`src/rtl/stream_pixel_unpacker.sv`:
```
// stream_pixel_unpacker
//   Splits words from a show-ahead input FIFO into a stream of single bytes.
//   One word is held at a time. Its strobed lanes are emitted in ascending
//   lane order, and lanes whose strobe is clear are skipped. The next word is
//   popped on the same edge that consumes the final byte of the held word, so
//   a non-empty FIFO and a ready consumer give one byte per cycle with no gaps.
//
// Ports
//   ACLK, ARESET       clock; asynchronous active-high reset
//   isif_*_dout        head-of-FIFO word: data, strobes, last and user flags
//   isif_empty_n       the FIFO holds at least one word
//   isif_read          pops the head word on this edge
//   pix_data/valid/ready/last/user   byte output handshake
//   byte_cnt           bytes accepted so far in the current packet
//   err_null_last      pulses when a dropped all-null word carried last=1
module stream_pixel_unpacker #(
  parameter int TBITS = 32,
  parameter int TBYTE = 4
) (
  input  logic             ACLK,
  input  logic             ARESET,
  input  logic [TBITS-1:0] isif_data_dout,
  input  logic [TBYTE-1:0] isif_strb_dout,
  input  logic             isif_last_dout,
  input  logic             isif_user_dout,
  input  logic             isif_empty_n,
  output logic             isif_read,
  output logic [7:0]       pix_data,
  output logic             pix_valid,
  input  logic             pix_ready,
  output logic             pix_last,
  output logic             pix_user,
  output logic [15:0]      byte_cnt,
  output logic             err_null_last
);

  typedef enum logic {S_EMPTY, S_HOLD} state_t;

  state_t           state_q, state_d;
  logic [TBITS-1:0] data_q, data_d;
  logic [TBYTE-1:0] mask_q, mask_d;
  logic             last_q, last_d;
  logic             user_q, user_d;
  logic             first_q, first_d;
  logic [15:0]      byte_cnt_q, byte_cnt_d;
  logic             err_q, err_d;

  logic [TBYTE-1:0] low_bit;
  logic             one_left;
  logic             handshake;

  // Isolate the lowest remaining lane. When exactly one lane is left, the
  // isolated bit equals the whole mask.
  always_comb begin
    low_bit  = mask_q & (~mask_q + TBYTE'(1));
    one_left = (mask_q != '0) && (mask_q == low_bit);
  end

  // Output decode. pix_data reads as zero whenever nothing is held.
  always_comb begin
    pix_data = 8'h00;
    for (int i = 0; i < TBYTE; i++) begin
      if (low_bit[i]) begin
        pix_data = data_q[8*i +: 8];
      end
    end
    pix_valid     = (state_q == S_HOLD);
    pix_last      = pix_valid && last_q && one_left;
    pix_user      = pix_valid && user_q && first_q;
    handshake     = pix_valid && pix_ready;
    isif_read     = !ARESET && isif_empty_n &&
                    ((state_q == S_EMPTY) || (handshake && one_left));
    byte_cnt      = byte_cnt_q;
    err_null_last = err_q;
  end

  // Next-state logic. The handshake retires the current lane first. A pop
  // then overwrites the whole holding register. A pop only occurs when the
  // register is empty or is being emptied on this edge.
  always_comb begin
    data_d     = data_q;
    mask_d     = mask_q;
    last_d     = last_q;
    user_d     = user_q;
    first_d    = first_q;
    byte_cnt_d = byte_cnt_q;
    err_d      = 1'b0;

    if (handshake) begin
      mask_d  = mask_q & ~low_bit;
      first_d = 1'b0;
      // The end of a packet clears the count before a frame start sets it.
      // A single byte that is both first and last therefore leaves zero.
      if (pix_last) begin
        byte_cnt_d = 16'd0;
      end else if (pix_user) begin
        byte_cnt_d = 16'd1;
      end else if (byte_cnt_q != 16'hFFFF) begin
        byte_cnt_d = byte_cnt_q + 16'd1;
      end
    end

    if (isif_read) begin
      data_d  = isif_data_dout;
      mask_d  = isif_strb_dout;
      last_d  = isif_last_dout;
      user_d  = isif_user_dout;
      first_d = 1'b1;
      err_d   = (isif_strb_dout == '0) && isif_last_dout;
    end

    state_d = (mask_d != '0) ? S_HOLD : S_EMPTY;
  end

  always_ff @(posedge ACLK or posedge ARESET) begin
    if (ARESET) begin
      state_q    <= S_EMPTY;
      data_q     <= '0;
      mask_q     <= '0;
      last_q     <= 1'b0;
      user_q     <= 1'b0;
      first_q    <= 1'b0;
      byte_cnt_q <= 16'd0;
      err_q      <= 1'b0;
    end else begin
      state_q    <= state_d;
      data_q     <= data_d;
      mask_q     <= mask_d;
      last_q     <= last_d;
      user_q     <= user_d;
      first_q    <= first_d;
      byte_cnt_q <= byte_cnt_d;
      err_q      <= err_d;
    end
  end

endmodule

```
`config.mk`:
```
export PLATFORM = asap7
export DESIGN_NAME = stream_pixel_unpacker
export DESIGN_NICKNAME = d
export VERILOG_FILES = /design/src/rtl/stream_pixel_unpacker.sv
export SDC_FILE = /design/constraint.sdc
export NUM_CORES = 1
export LEC_CHECK = 0
export BUFFER_PORTS_ARGS = -buffer_cell BUFx2_ASAP7_75t_R
export CORE_ASPECT_RATIO = 1.5
export CORE_UTILIZATION = 56
export CORNER = BC
export DETAILED_ROUTE_END_ITERATION = 12
export GPL_ROUTABILITY_DRIVEN = 1
export PLACE_DENSITY = 0.82
export SYNTH_ARGS = -nofsm -noshare
export SYNTH_HDL_FRONTEND = slang
export SYNTH_SLANG_ARGS = --single-unit
```
`constraint.sdc`:
```
# times in ps, capacitances in fF
create_clock -name ACLK -period 415 [get_ports ACLK]
set_input_delay 41.5 -clock ACLK [delete_from_list [all_inputs] [get_ports ACLK]]
set_output_delay 41.5 -clock ACLK [all_outputs]
set_load 5 [all_outputs]
```
# == Word level (Yosys, flattened, before mapping) ==
# Cells that the tools add are included.
# word_totals
word_cells,48
in_bits,42
regBits,57
# op_classes
muxes,13
reduce_logical,18
addsub,2
eq_ne,2
bitwise,5
# ops
cell,n
$mux W16,3
$mux W8,4
$add A16 B1 Y16 const B,1
$ne A16 B16 Y1 const B,1
$logic_and A1 B1 Y1,10
$and A4 B4 Y4,2
$mux W4,2
$not A4 Y4,2
$reduce_bool A4 Y1,2
$add A4 B1 Y4 const B,1
$eq A4 B4 Y1,1
$logic_not A4 Y1,1
$mux W1,4
$reduce_bool A3 Y1,1
$reduce_and A2 Y1,1
$reduce_bool A2 Y1,1
$logic_not A1 Y1,1
$logic_or A1 B1 Y1,1
$not A1 Y1,1

# == Depth between registers and ports, before layout ==
# Gate-level depths: netlist (run 1).
# depth
word_depth,11
mapped_depth,8
ltp_nobuf,7

# == Least setup slack after synthesis (run 1) ==
# OpenSTA, ideal clock, no wires.
# synth_path
kind,input to output
from,input port ARESET
to,output port isif_read
arrival_ps,302.3
path_stages,6
slack_ps,71.2
n_path_buf,1
t_required_ps,373.5
path_cell_list,INVx1 -> AND2x2 -> OA211x2 -> AOI21x1 -> BUFx2 -> INVx1
# synth_between
elab_chain_len,3
# synth_rtl
item,line,source
"start, declared",21,"input logic ARESET,"
$logic_not A1 Y1 (no line),--,
$logic_and A1 B1 Y1 (2 in series),71,isif_read = !ARESET && isif_empty_n &&
"end, declared",27,"output logic isif_read,"
# No other way between the ends.

# == Worst setup path in the final report (run 1) ==
# layout_path
from,register mask_q[2]
to,output port isif_read
# layout_between
elab_chain_len,8
elab_cells_between_ends,9
classes_between,add/sub: 1; eq/ne: 1; bitwise: 2; reduce/logical: 5
# layout_rtl
item,line,source
"start, declared",41,"logic [TBYTE-1:0] mask_q, mask_d;"
"start signal, assigned",128,mask_q <= mask_d;
$not A4 Y4,55,low_bit = mask_q & (~mask_q + TBYTE'(1));
$add A4 B1 Y4,55,
$and A4 B4 Y4,55,
$eq A4 B4 Y1,56,one_left = (mask_q != '0) && (mask_q == low_bit);
$logic_and A1 B1 Y1 *,56,
$logic_and A1 B1 Y1 *,72,((state_q == S_EMPTY) || (handshake && one_left));
$logic_or A1 B1 Y1 *,72,
$logic_and A1 B1 Y1 *,71,
# Every way passes the cells marked *; elsewhere a longest branch is shown, timed or not.

==> metrics, run 1 <==
status completed; num rows 40; Core Area 78.1 µm²; diode count 0; leakage power 27.2 nW; vias in the first global route 3,215; CTS root buf BUFx4; clock group share of total power 0.178; Cell variety after synth 31; DR vias/cell 6.35; Syn. warnings 1; combinational share of power 0.485; IO Port Bufs 70; io pins 71; syn avg cell area 0.146 µm²; Initial Util 0.575; initial DRC count 89; critical path class flop to output pin; WHS 9.64 ps; FMAX 2900 MHz; Clk Latency, worst-skew pair 45 ps; GR Overflow Total 0; Synth area leaders DFFASRHQNx1 (48%), OA21x2 (8.9%), NAND2x1 (7.6%); first-pass GRT wire length 1470 µm; Pwr Density 20,500 nW/µm²; Die Wd 9.31 µm; CP required 374 ps; Final Max Tran Viols 0; wire length on M2 290 µm; hold crit path type input pin to flop; Synth Register Bits 57; setup TNS 0 ps; M3 WL post-DR 475 µm; final setup fails 0; crit end category output pin; DRC 0; RePlAce Congestion 0.588; RSZ-0062 raised after global routing false; clock skew 2.55 ps; Post-DRT Antenna Nets 0; postcts setup bufs 0; Worst Path Max Fanout 18; worst vdd ir 0.00461 V; final critical-path required period 345 ps; DIE HEIGHT 13.0 µm; Avg WL per Cell 1.73 µm; hold bufs inserted after CTS 0; CP Launch Type flop; Syn Std Cell Area 44.9 µm²; total of max-cap violations 0; top-area cell type share of the netlist area 0.481; register area share after synthesis 0.481; Max-Slew Margin vs Limit 0.569; clock buffers created by TritonCTS 9; sequential share of power 0.337; Worst EP arrival 303 ps; Total GRT Usage 0.0956; CTS max path bufs 2; Final Cycle Share 0.831; Clk pin slew, worst setup/hold paths 15 ps; NetSw 0.459 mW; # resized after CTS 0; final net count 474; Worst-Margin Slew 138 ps; share of layout cells above drive strength 1 0.323; DP HPWL 676 µm; WL final 893 µm; # clock sinks 57; cell taking the most area after synthesis DFFASRHQNx1; H-tree level count 3; Final Hold Vio Count 0; largest net degree at the start of global routing 63; cell count after synthesis 307; CTS tree done; Die ar. 121 µm²; First-pass DRT Iterations 3; M4 WL 77 µm; area grow syn2layout 25.4%; switching share of power 0.398; internal cell power 0.693 mW; Via Count 3,278
-- through the flow --
step	setup slack (ps)	std cells	total power, mW	util	area, µm²
floorplan	71.2	363	0.849	-	47.4
global placement	117	501	0.943	0.693	54.2
detailed placement	116	501	0.949	0.693	54.2
CTS	71.6	516	1.15	0.721	56.3
global route	58.5	516	1.19	0.721	56.3
finish	70.3	516	1.15	0.721	56.3
-- power groups by stage --
stage                     logic (mW)  registers, mW  clock network [mW]
final                          0.559          0.388               0.205
after global routing           0.580          0.394               0.213
after CTS                      0.559          0.388               0.205
after detailed placement       0.557          0.392                   0
after global placement         0.552          0.392                   0
after floorplan                0.482          0.367                   0
-- kinds of logic (layout without fill, tap and decap cells) --
| family | Yosys count | after routing | share of synthesized area |
|---|---|---|---|
| AO/OA/AOI/OAI | 105 | 105 | 0.256 |
| AND/OR/NAND/NOR | 97 | 97 | 0.198 |
| flip-flops | 57 | 57 | 0.481 |
| buffers and inverters | 45 | 118 | 0.0578 |
| adder cells (fa/ha/maj) | 1 | 1 | 0.00292 |
| other | 1 | 57 | 0.000974 |
| XOR/XNOR | 1 | 1 | 0.00357 |
-- sequential cells by signal, summed over array words and instances, names as in the netlist --
name and cells:
byte_cnt 16, data_q 32, err_null_last 1, first_q 1, last_q 1, mask_q 4, pix_valid 1, user_q 1
-- area by class of cell --
type | count | area, µm²
fill | 419 | 21.8
inverter | 29 | 1.27
multi-input combinational | 204 | 20.7
tap | 80 | 2.33
clock buffer | 15 | 2.14
sequential | 57 | 21.6
tie | 57 | 2.49
timing repair buffer | 74 | 5.80
-- final timing paths --
check                                        start                      end  slack [ps]  depth (start not counted)
max                            mask_q[2]$_DFF_PP0_                isif_read          70                          6
min                             isif_data_dout[10]   data_q[10]$_DFFE_PP0P_          10                          2
max reg2reg                    mask_q[2]$_DFF_PP0_   data_q[16]$_DFFE_PP0P_          92                          6
min reg2reg                byte_cnt[2]$_DFFE_PP0P_  byte_cnt[2]$_DFFE_PP0P_          43                          1
max in group asynchronous                   ARESET  byte_cnt[2]$_DFFE_PP0P_         342                          3
min in group asynchronous                   ARESET  byte_cnt[7]$_DFFE_PP0P_          34                          3
-- cells in the mapped netlist, drive strengths merged --
master	number
DFFASRHQN	57
NAND2	39
OA21	39
INV	29
AO21	26
OR3	21
BUF	16
OAI21	16
AND3	9
NOR2	8
OAI22	8
AND2	4
AOI21	4
OR4	4
OR5	4
AND4	3
AO221	3
AOI211	3
OA211	3
AO22	2
NOR3	2
OR2	2
AND5	1
AOI22	1
MAJ	1
TIEHI	1
XOR2	1
-- worst max-delay path: stages, from the launching register on --
cell and delay (ps):
DFFASRHQNx1 74, XOR2x2 35, OA211x2 24, OA211x2 25, AOI21x1 54, INVx1 17
BUFx2 25
-- routing by layer --
metal  GRT usage  vias up  share of wire
M7             0        -              0
M6             0        0              0
M5        0.0505        0          0.055
M4        0.0286       48          0.086
M3         0.203      234           0.53
M2         0.188     1736           0.32
M1             -     1260              -
-- cell usage in the layout, fill, tap and decap left out, types with 3 or more instances in the layout --
| cell type | synthesis | routed |
|---|---|---|
| AOI211x1 | 3 | 3 |
| AND2x2 | 4 | 4 |
| AO221x1 | 3 | 3 |
| BUFx2 | 13 | 70 |
| AOI21x1 | 4 | 4 |
| NOR2x1 | 8 | 8 |
| OA211x2 | 3 | 3 |
| BUFx3 | 1 | 3 |
| BUFx12 | 0 | 3 |
| AND3x1 | 9 | 9 |
| OAI21x1 | 16 | 16 |
| INVx1 | 29 | 29 |
| DFFASRHQNx1 | 57 | 57 |
| OR5x1 | 4 | 4 |
| OAI22x1 | 8 | 8 |
| OA21x2 | 39 | 39 |
| AO21x1 | 26 | 26 |
| OR3x1 | 21 | 21 |
| BUFx8 | 0 | 3 |
| TIEHIx1 | 1 | 57 |
| NAND2x1 | 39 | 39 |
| BUFx4 | 0 | 9 |
| OR4x1 | 4 | 4 |
(Power assumes the default switching activity.)
==> run 2: changes to the inputs <==
--- a/config.mk
+++ b/config.mk
@@ -5,13 +5,14 @@
 export SDC_FILE = /design/constraint.sdc
 export NUM_CORES = 1
 export LEC_CHECK = 0
+export ABC_AREA = 1
 export BUFFER_PORTS_ARGS = -buffer_cell BUFx2_ASAP7_75t_R
 export CORE_ASPECT_RATIO = 1.5
-export CORE_UTILIZATION = 56
+export CORE_UTILIZATION = 51
 export CORNER = BC
 export DETAILED_ROUTE_END_ITERATION = 12
 export GPL_ROUTABILITY_DRIVEN = 1
-export PLACE_DENSITY = 0.82
+export PLACE_DENSITY = 0.78
 export SYNTH_ARGS = -nofsm -noshare
 export SYNTH_HDL_FRONTEND = slang
 export SYNTH_SLANG_ARGS = --single-unit
==> constraint.sdc (replaced) <==
# times in ps, capacitances in fF
create_clock -name ACLK -period 280 [get_ports ACLK]
set_input_delay 28 -clock ACLK [delete_from_list [all_inputs] [get_ports ACLK]]
set_output_delay 28 -clock ACLK [all_outputs]
set_load 5 [all_outputs]
==> metrics, run 2 <==
Synth Register Bits 57 (unchanged); Hold Path Depth 3 (was 2); switching share of power 0.410 (was 0.398); Post-DP Area 57.6 µm² (was 54.2 µm²); # clock sinks 57 (unchanged); CTS tree done (unchanged); critical path class flop to output pin (unchanged); CP Launch Type flop (unchanged); Die Wd 9.91 µm (was 9.31 µm); CP max stage delay 60 ps (was 74 ps); share of layout cells above drive strength 1 0.393 (was 0.323); DRC 0 (unchanged); hold crit path type input pin to flop (unchanged); Core Area 91.5 µm² (was 78.1 µm²); Worst Path Buf+Inv 2 (unchanged); DR vias/cell 5.72 (was 6.35); Finished Core Util 0.683 (was 0.721); cell taking the most area after synthesis DFFASRHQNx1 (unchanged); wire length on M2 293 µm (was 290 µm); dominant cell by count in the synthesized netlist INVx1 (was DFFASRHQNx1); kind of cell adding the most delay to the critical path flip-flops (was compound AO/OA/AOI/OAI gates); Synth area leaders DFFASRHQNx1 (45%), AO21x1 (7.1%), NAND2x1 (7.1%) (was DFFASRHQNx1 (48%), OA21x2 (8.9%), NAND2x1 (7.6%)); post-route cell area 62.5 µm² (was 56.3 µm²); Final Max Tran Viols 0 (unchanged); Initial Util 0.524 (was 0.575); cell count after synthesis 346 (was 307); clock skew 2.15 ps (was 2.55 ps); top-area cell type share of the netlist area 0.451 (was 0.481); M3 WL post-DR 539 µm (was 475 µm); commonest non-fill, non-tap cells in the layout BUFx2 (111), INVx1 (60), DFFASRHQNx1 (57), TIEHIx1 (57) (was BUFx2 (70), DFFASRHQNx1 (57), TIEHIx1 (57)); CTS max path bufs 2 (unchanged); setup TNS 0 ps (unchanged); clock buffers created by TritonCTS 9 (unchanged); worst vdd ir 0.00776 V (was 0.00461 V); initial DRC count 91 (was 89); Post-synth ARST share 1.00 (unchanged); RSZ-0062 raised after global routing false (unchanged); FMAX 3690 MHz; Cell variety after synth 29 (was 31); largest net degree at the start of global routing 54 (was 63); combinational share of power 0.521 (was 0.485); sequential share of power 0.317 (was 0.337); NetSw 0.698 mW (was 0.459 mW); M4 WL 80 µm (was 77 µm); CP required 252 ps (was 374 ps); DIE HEIGHT 13.9 µm (was 13.0 µm); Power, Total 1.70 mW (was 1.15 mW); Avg WL per Cell 1.58 µm (was 1.73 µm); syn avg cell area 0.139 µm² (was 0.146 µm²); H-tree level count 3 (unchanged); Pwr Density 27,200 nW/µm² (was 20,500 nW/µm²); most common cell after layout, fill and taps aside BUFx2 (unchanged); Total GRT Usage 0.0911 (was 0.0956); Most flops, register data_q (unchanged); WL final 961 µm (was 893 µm); Worst-Margin Slew 119 ps (was 138 ps); final net count 561 (was 474); ys flop type DFFASRHQNx1 (unchanged); Final Hold Vio Count 0 (unchanged); Slowest-stage cell, CP DFFASRHQNx1 (unchanged); Clk Latency, worst-skew pair 45 ps (about the same); Via Count 3,489 (was 3,278); Worst Path Max Fanout 20 (was 18); total of max-cap violations 0 (unchanged); Worst path most repeated cell AOI21x1 (was OA211x2); io pins 71 (unchanged); clock group share of total power 0.161 (was 0.178); crit end category output pin (unchanged); final setup fails 0 (unchanged); final critical-path required period 271 ps; first-pass GRT wire length 1600 µm (was 1470 µm); worst-case reg-to-reg path depth 10 (was 6); Worst EP arrival 243 ps (was 303 ps); Clk pin slew, worst setup/hold paths 15 ps (about the same); leakage power 30.5 nW (was 27.2 nW); GR Overflow Total 0 (unchanged); Final Cycle Share 0.967; diode count 0 (unchanged); internal cell power 1.00 mW (was 0.693 mW); num rows 43 (was 40); Syn. warnings 1 (unchanged); vias in the first global route 3,526 (was 3,215); RePlAce Congestion 0.541 (was 0.588); IO Port Bufs 70 (unchanged); register area share after synthesis 0.451 (was 0.481); First-pass DRT Iterations 4 (was 3); Post-DRT Antenna Nets 0 (unchanged); area grow syn2layout 30.5% (was 25.4%); # resized after CTS 0 (unchanged); DP HPWL 729 µm (was 676 µm); Die ar. 138 µm² (was 121 µm²); top cells by count, synth INVx1 (61), DFFASRHQNx1 (57), AO21x1 (39), NAND2x1 (39), AND2x2 (37) (was DFFASRHQNx1 (57), NAND2x1 (39), OA21x2 (39)); Crit path depth 7 (was 6); Max-Slew Margin vs Limit 0.629 (was 0.569); Largest register FFs 32 (unchanged); CTS root buf BUFx4 (unchanged); status completed (unchanged); Critical Path, Cell by Cell NAND2x2, NOR2x2, NAND2x1, AOI21x1, AOI21x1, INVx2, BUFx2 (was XOR2x2, OA211x2, OA211x2, AOI21x1, INVx1, BUFx2); Syn Std Cell Area 47.9 µm² (was 44.9 µm²)
run 2: repair_timing:
action | in CTS | in global routing
hold buffers | 40 | 0
setup endpoints to repair | 0 | 1
hold endpoints to repair | 43 | 0
setup buffers | 0 | 1
run 2: logic make-up (layout without fill, tap and decap cells):
family	Yosys count	in the layout	share of synthesized area
and+or+nand+nor	125	125	0.267
AOI/OAI and AO/OA	79	79	0.178
buffers and inverters	78	200	0.0843
DFF	57	57	0.451
xor gates and xnor gates	5	5	0.0167
adders and majority gates	1	1	0.00274
other	1	57	0.000913
run 2: power by group through the flow:
stage	combinational, mW	clock [mW]	sequential [mW]
3_3_place_gp	0.865	0	0.547
6_report	0.887	0.274	0.540
5_1_grt	0.928	0.285	0.547
2_1_floorplan	0.735	0	0.541
4_1_cts	0.887	0.276	0.542
3_5_place_dp	0.871	0	0.549
run 2: per-layer routing:
layer	track usage	share of wire
M4	0.0274	0.083
M6	0	0
M2	0.163	0.30
M3	0.208	0.56
M5	0.0438	0.050
M7	0	0
run 2: layout make-up:
class	count	area (µm²)
sequential	57	21.6
timing repair buffer	116	8.66
inverter	68	3.11
multi-input combinational	210	22.2
clock inverter	1	0.0729
tap	86	2.51
tie	57	2.49
fill	488	29.0
clock buffer	15	1.87
run 2: worst register-to-register path: cells and delay by family (launching register included):
family | cells | stage delay, ps
AO/OA/AOI/OAI | 3 | 46
buffers and inverters | 1 | 40
AND/OR/NAND/NOR | 6 | 94
flip-flops | 1 | 60
run 2: through the flow:
step	hold WS (ps)	cells	setup WS (ps)
after detailed placement	38.5	553	29.2
final	5.75	610	9.12
after CTS	4.79	609	5.83
after floorplan	29.8	402	50.6
after global placement	38.5	553	32.9
after global routing	3.67	610	0.0536
run 2: worst paths after layout:
path	startpoint	to	slack [ps]
max	mask_q[0]$_DFF_PP0_	isif_read	9
min	isif_data_dout[31]	data_q[31]$_DFFE_PP0P_	6
max reg2reg	mask_q[0]$_DFF_PP0_	pix_valid$_DFF_PP0_	28
min reg2reg	last_q$_DFFE_PP0P_	last_q$_DFFE_PP0P_	41
max in group asynchronous	ARESET	data_q[27]$_DFFE_PP0P_	199
min in group asynchronous	ARESET	user_q$_DFFE_PP0P_	7
==> run 3: changes to the inputs <==
--- a/config.mk
+++ b/config.mk
@@ -8,11 +8,11 @@
 export ABC_AREA = 1
 export BUFFER_PORTS_ARGS = -buffer_cell BUFx2_ASAP7_75t_R
 export CORE_ASPECT_RATIO = 1.5
-export CORE_UTILIZATION = 51
+export CORE_UTILIZATION = 56
 export CORNER = BC
 export DETAILED_ROUTE_END_ITERATION = 12
 export GPL_ROUTABILITY_DRIVEN = 1
-export PLACE_DENSITY = 0.78
+export PLACE_DENSITY = 0.81
 export SYNTH_ARGS = -nofsm -noshare
 export SYNTH_HDL_FRONTEND = slang
 export SYNTH_SLANG_ARGS = --single-unit
==> constraint.sdc (replaced) <==
# times in ps, capacitances in fF
create_clock -name ACLK -period 255 [get_ports ACLK]
set_input_delay 25.5 -clock ACLK [delete_from_list [all_inputs] [get_ports ACLK]]
set_output_delay 25.5 -clock ACLK [all_outputs]
set_load 5 [all_outputs]
==> metrics, run 3 (same netlist as run 2, synthesis figures left out) <==
status completed (unchanged); Most flops, register data_q (unchanged); share of layout cells above drive strength 1 0.407 (was 0.393); clock skew 2.79 ps (was 2.15 ps); H-tree level count 3 (unchanged); R2R Path End pix_valid$_DFF_PP0_ (unchanged); Critical Path, Cell by Cell NAND2x2, NOR2x2, NAND2x1, INVx1, AO221x1, BUFx2 (was NAND2x2, NOR2x2, NAND2x1, AOI21x1, AOI21x1, INVx2, BUFx2); initial DRC count 103 (was 91); R2R Path Start mask_q[1]$_DFF_PP0_ (was mask_q[0]$_DFF_PP0_); Via Count 3,608 (was 3,489); WHS 2.56 ps (was 5.75 ps); first-pass GRT wire length 1650 µm (was 1600 µm); final net count 572 (was 561); worst slack, placed 3.84 ps (was 29.2 ps); DR vias/cell 5.85 (was 5.72); DP HPWL 754 µm (was 729 µm); Max-Slew Margin vs Limit 0.651 (was 0.629); IO Port Bufs 70 (unchanged); critical path class flop to output pin (unchanged); Final Cycle Share 0.969; internal cell power 1.13 mW (was 1.00 mW); kind of cell adding the most delay to the critical path flip-flops (unchanged); worst-case reg-to-reg path depth 11 (was 10); Hold EP data_q[10]$_DFFE_PP0P_ (was data_q[31]$_DFFE_PP0P_); Final Max Tran Viols 0 (unchanged); switching share of power 0.408 (was 0.410); leakage power 31.9 nW (was 30.5 nW); Clk pin slew, worst setup/hold paths 15 ps (about the same); top layer in use M5; Initial Util 0.577 (was 0.524); Worst EP arrival 222 ps (was 243 ps); Post-DP Area 58.1 µm² (was 57.6 µm²); vias in the first global route 3,537 (was 3,526); setup TNS 0 ps (unchanged); area grow syn2layout 32.6% (was 30.5%); # fillers 444 (was 488); FMAX 4050 MHz; Die Wd 9.55 µm (was 9.91 µm); Total GRT Usage 0.104 (was 0.0911); wire length on M2 297 µm (was 293 µm); Largest register FFs 32 (unchanged); most common cell after layout, fill and taps aside BUFx2 (unchanged); CTS max path bufs 2 (unchanged); crit end category output pin (unchanged); Post-DRT Antenna Nets 0 (unchanged); NetSw 0.780 mW (was 0.698 mW); DRC 0 (unchanged); DIE HEIGHT 13.3 µm (was 13.9 µm); fin worst setup slack 7.96 ps (was 9.12 ps); Worst Path Buf+Inv 2 (unchanged); RePlAce Congestion 0.558 (was 0.541); Pwr Density 30,100 nW/µm² (was 27,200 nW/µm²); commonest non-fill, non-tap cells in the layout BUFx2 (111), INVx1 (60), DFFASRHQNx1 (57), TIEHIx1 (57) (unchanged); Core Area 83.1 µm² (was 91.5 µm²); GR Overflow Total 0 (unchanged); Hold Path Depth 3 (unchanged); FF-to-FF setup slack 10 ps (was 28 ps); num rows 41 (was 43); hold crit path type input pin to flop (unchanged); final setup fails 0 (unchanged); # clock sinks 57 (unchanged); combinational share of power 0.541 (was 0.521); Final Hold Vio Count 0 (unchanged); sequential share of power 0.303 (was 0.317); Hold Crit Start isif_data_dout[10] (was isif_data_dout[31]); Worst-Margin Slew 112 ps (was 119 ps); First-pass DRT Iterations 4 (unchanged); largest net degree at the start of global routing 50 (was 54); CP Launch Type flop (unchanged); CP required 230 ps (was 252 ps); clock group share of total power 0.156 (was 0.161); worst vdd ir 0.00858 V (was 0.00776 V); Worst Path Max Fanout 8 (was 20); Slowest-stage cell, CP DFFASRHQNx1 (unchanged); CTS tree done (unchanged); diode count 0 (unchanged); CTS root buf BUFx4 (unchanged); total of max-cap violations 0 (unchanged); Clk Latency, worst-skew pair 46 ps (was 45 ps); post-route cell area 63.6 µm² (was 62.5 µm²); Power, Total 1.91 mW (was 1.70 mW); Die ar. 127 µm² (was 138 µm²); clock buffers created by TritonCTS 9 (unchanged); WL final 993 µm (was 961 µm); final critical-path required period 247 ps; io pins 71 (unchanged); CP max stage delay 55 ps (was 60 ps); M3 WL post-DR 570 µm (was 539 µm); RSZ-0062 raised after global routing true (was false); M4 WL 78 µm (was 80 µm); Avg WL per Cell 1.61 µm (was 1.58 µm)
## run 3: cell types whose count changed in the layout (fill, tap and decap cells not counted), sizes merged
cell and delta:
BUF +11
## run 3: power groups by stage
stage / Combinational, mW / Sequential [mW] / Clock, mW
final: 1.04 / 0.579 / 0.298
after global routing: 1.08 / 0.586 / 0.312
after CTS: 1.02 / 0.580 / 0.300
after detailed placement: 0.995 / 0.588 / 0
after global placement: 0.988 / 0.585 / 0
after floorplan: 0.807 / 0.594 / 0
## run 3: layout make-up
class / instances / area (µm²) / area share
tie cells: 57 / 2.49 / 0.0392
clock inverters: 1 / 0.0729 / 0.00115
well taps: 82 / 2.39 / 0.0376
repair buffers: 127 / 9.75 / 0.153
clock buffers: 15 / 1.82 / 0.0287
flip-flops and latches: 57 / 21.6 / 0.340
inverters: 68 / 3.12 / 0.0491
multi-input cells: 210 / 22.3 / 0.351
## run 3: what timing repair did
| item | 4_1_cts | 5_1_grt |
|---|---|---|
| resized for setup | 1 | 3 |
| pin swaps | 1 | 2 |
| setup buffers | 1 | 4 |
| endpoints found under the hold margin | 47 | 0 |
| hold buffers | 40 | 0 |
| gates cloned | 0 | 0 |
| endpoints found under the setup margin | 1 | 20 |
## run 3: worst register-to-register path: stages (launching register included)
cell	delay (ps)
DFFASRHQNx1	55
NAND2x2	24
NOR2x2	12
NAND2x1	12
AOI21x1	15
AOI21x1	17
BUFx3	22
BUFx10	25
NOR2x1	15
AOI21x1	13
NOR2x1	10
NAND2x1	11
## run 3: worst max path at each step
stage | from | end | slack [ps] | cells past startpoint
2_1_floorplan | mask_q[0]$_DFF_PP0_ | byte_cnt[0]$_DFFE_PP0P_ | 27 | 9
3_3_place_gp | mask_q[1]$_DFF_PP0_ | byte_cnt[0]$_DFFE_PP0P_ | 10 | 9
4_1_cts | mask_q[1]$_DFF_PP0_ | byte_cnt[7]$_DFFE_PP0P_ | 0.4 | 9
5_1_grt | mask_q[1]$_DFF_PP0_ | pix_data[4] | -0.7 | 6
6_report | mask_q[1]$_DFF_PP0_ | pix_data[4] | 8 | 6
3_5_place_dp | mask_q[1]$_DFF_PP0_ | byte_cnt[7]$_DFFE_PP0P_ | 4 | 9
## run 3: layer usage
layer / vias to the layer above / track usage
M1: 1401 / -
M2: 1955 / 0.188
M3: 197 / 0.236
M4: 55 / 0.0349
M5: 0 / 0.0442
M6: 0 / 0
M7: - / 0
## run 3: metrics by stage
stage / utilization / cells
after CTS: 0.758 / 613
after global placement: 0.699 / 556
after detailed placement: 0.699 / 556
after global routing: 0.765 / 617
final: 0.765 / 617
after floorplan: - / 402
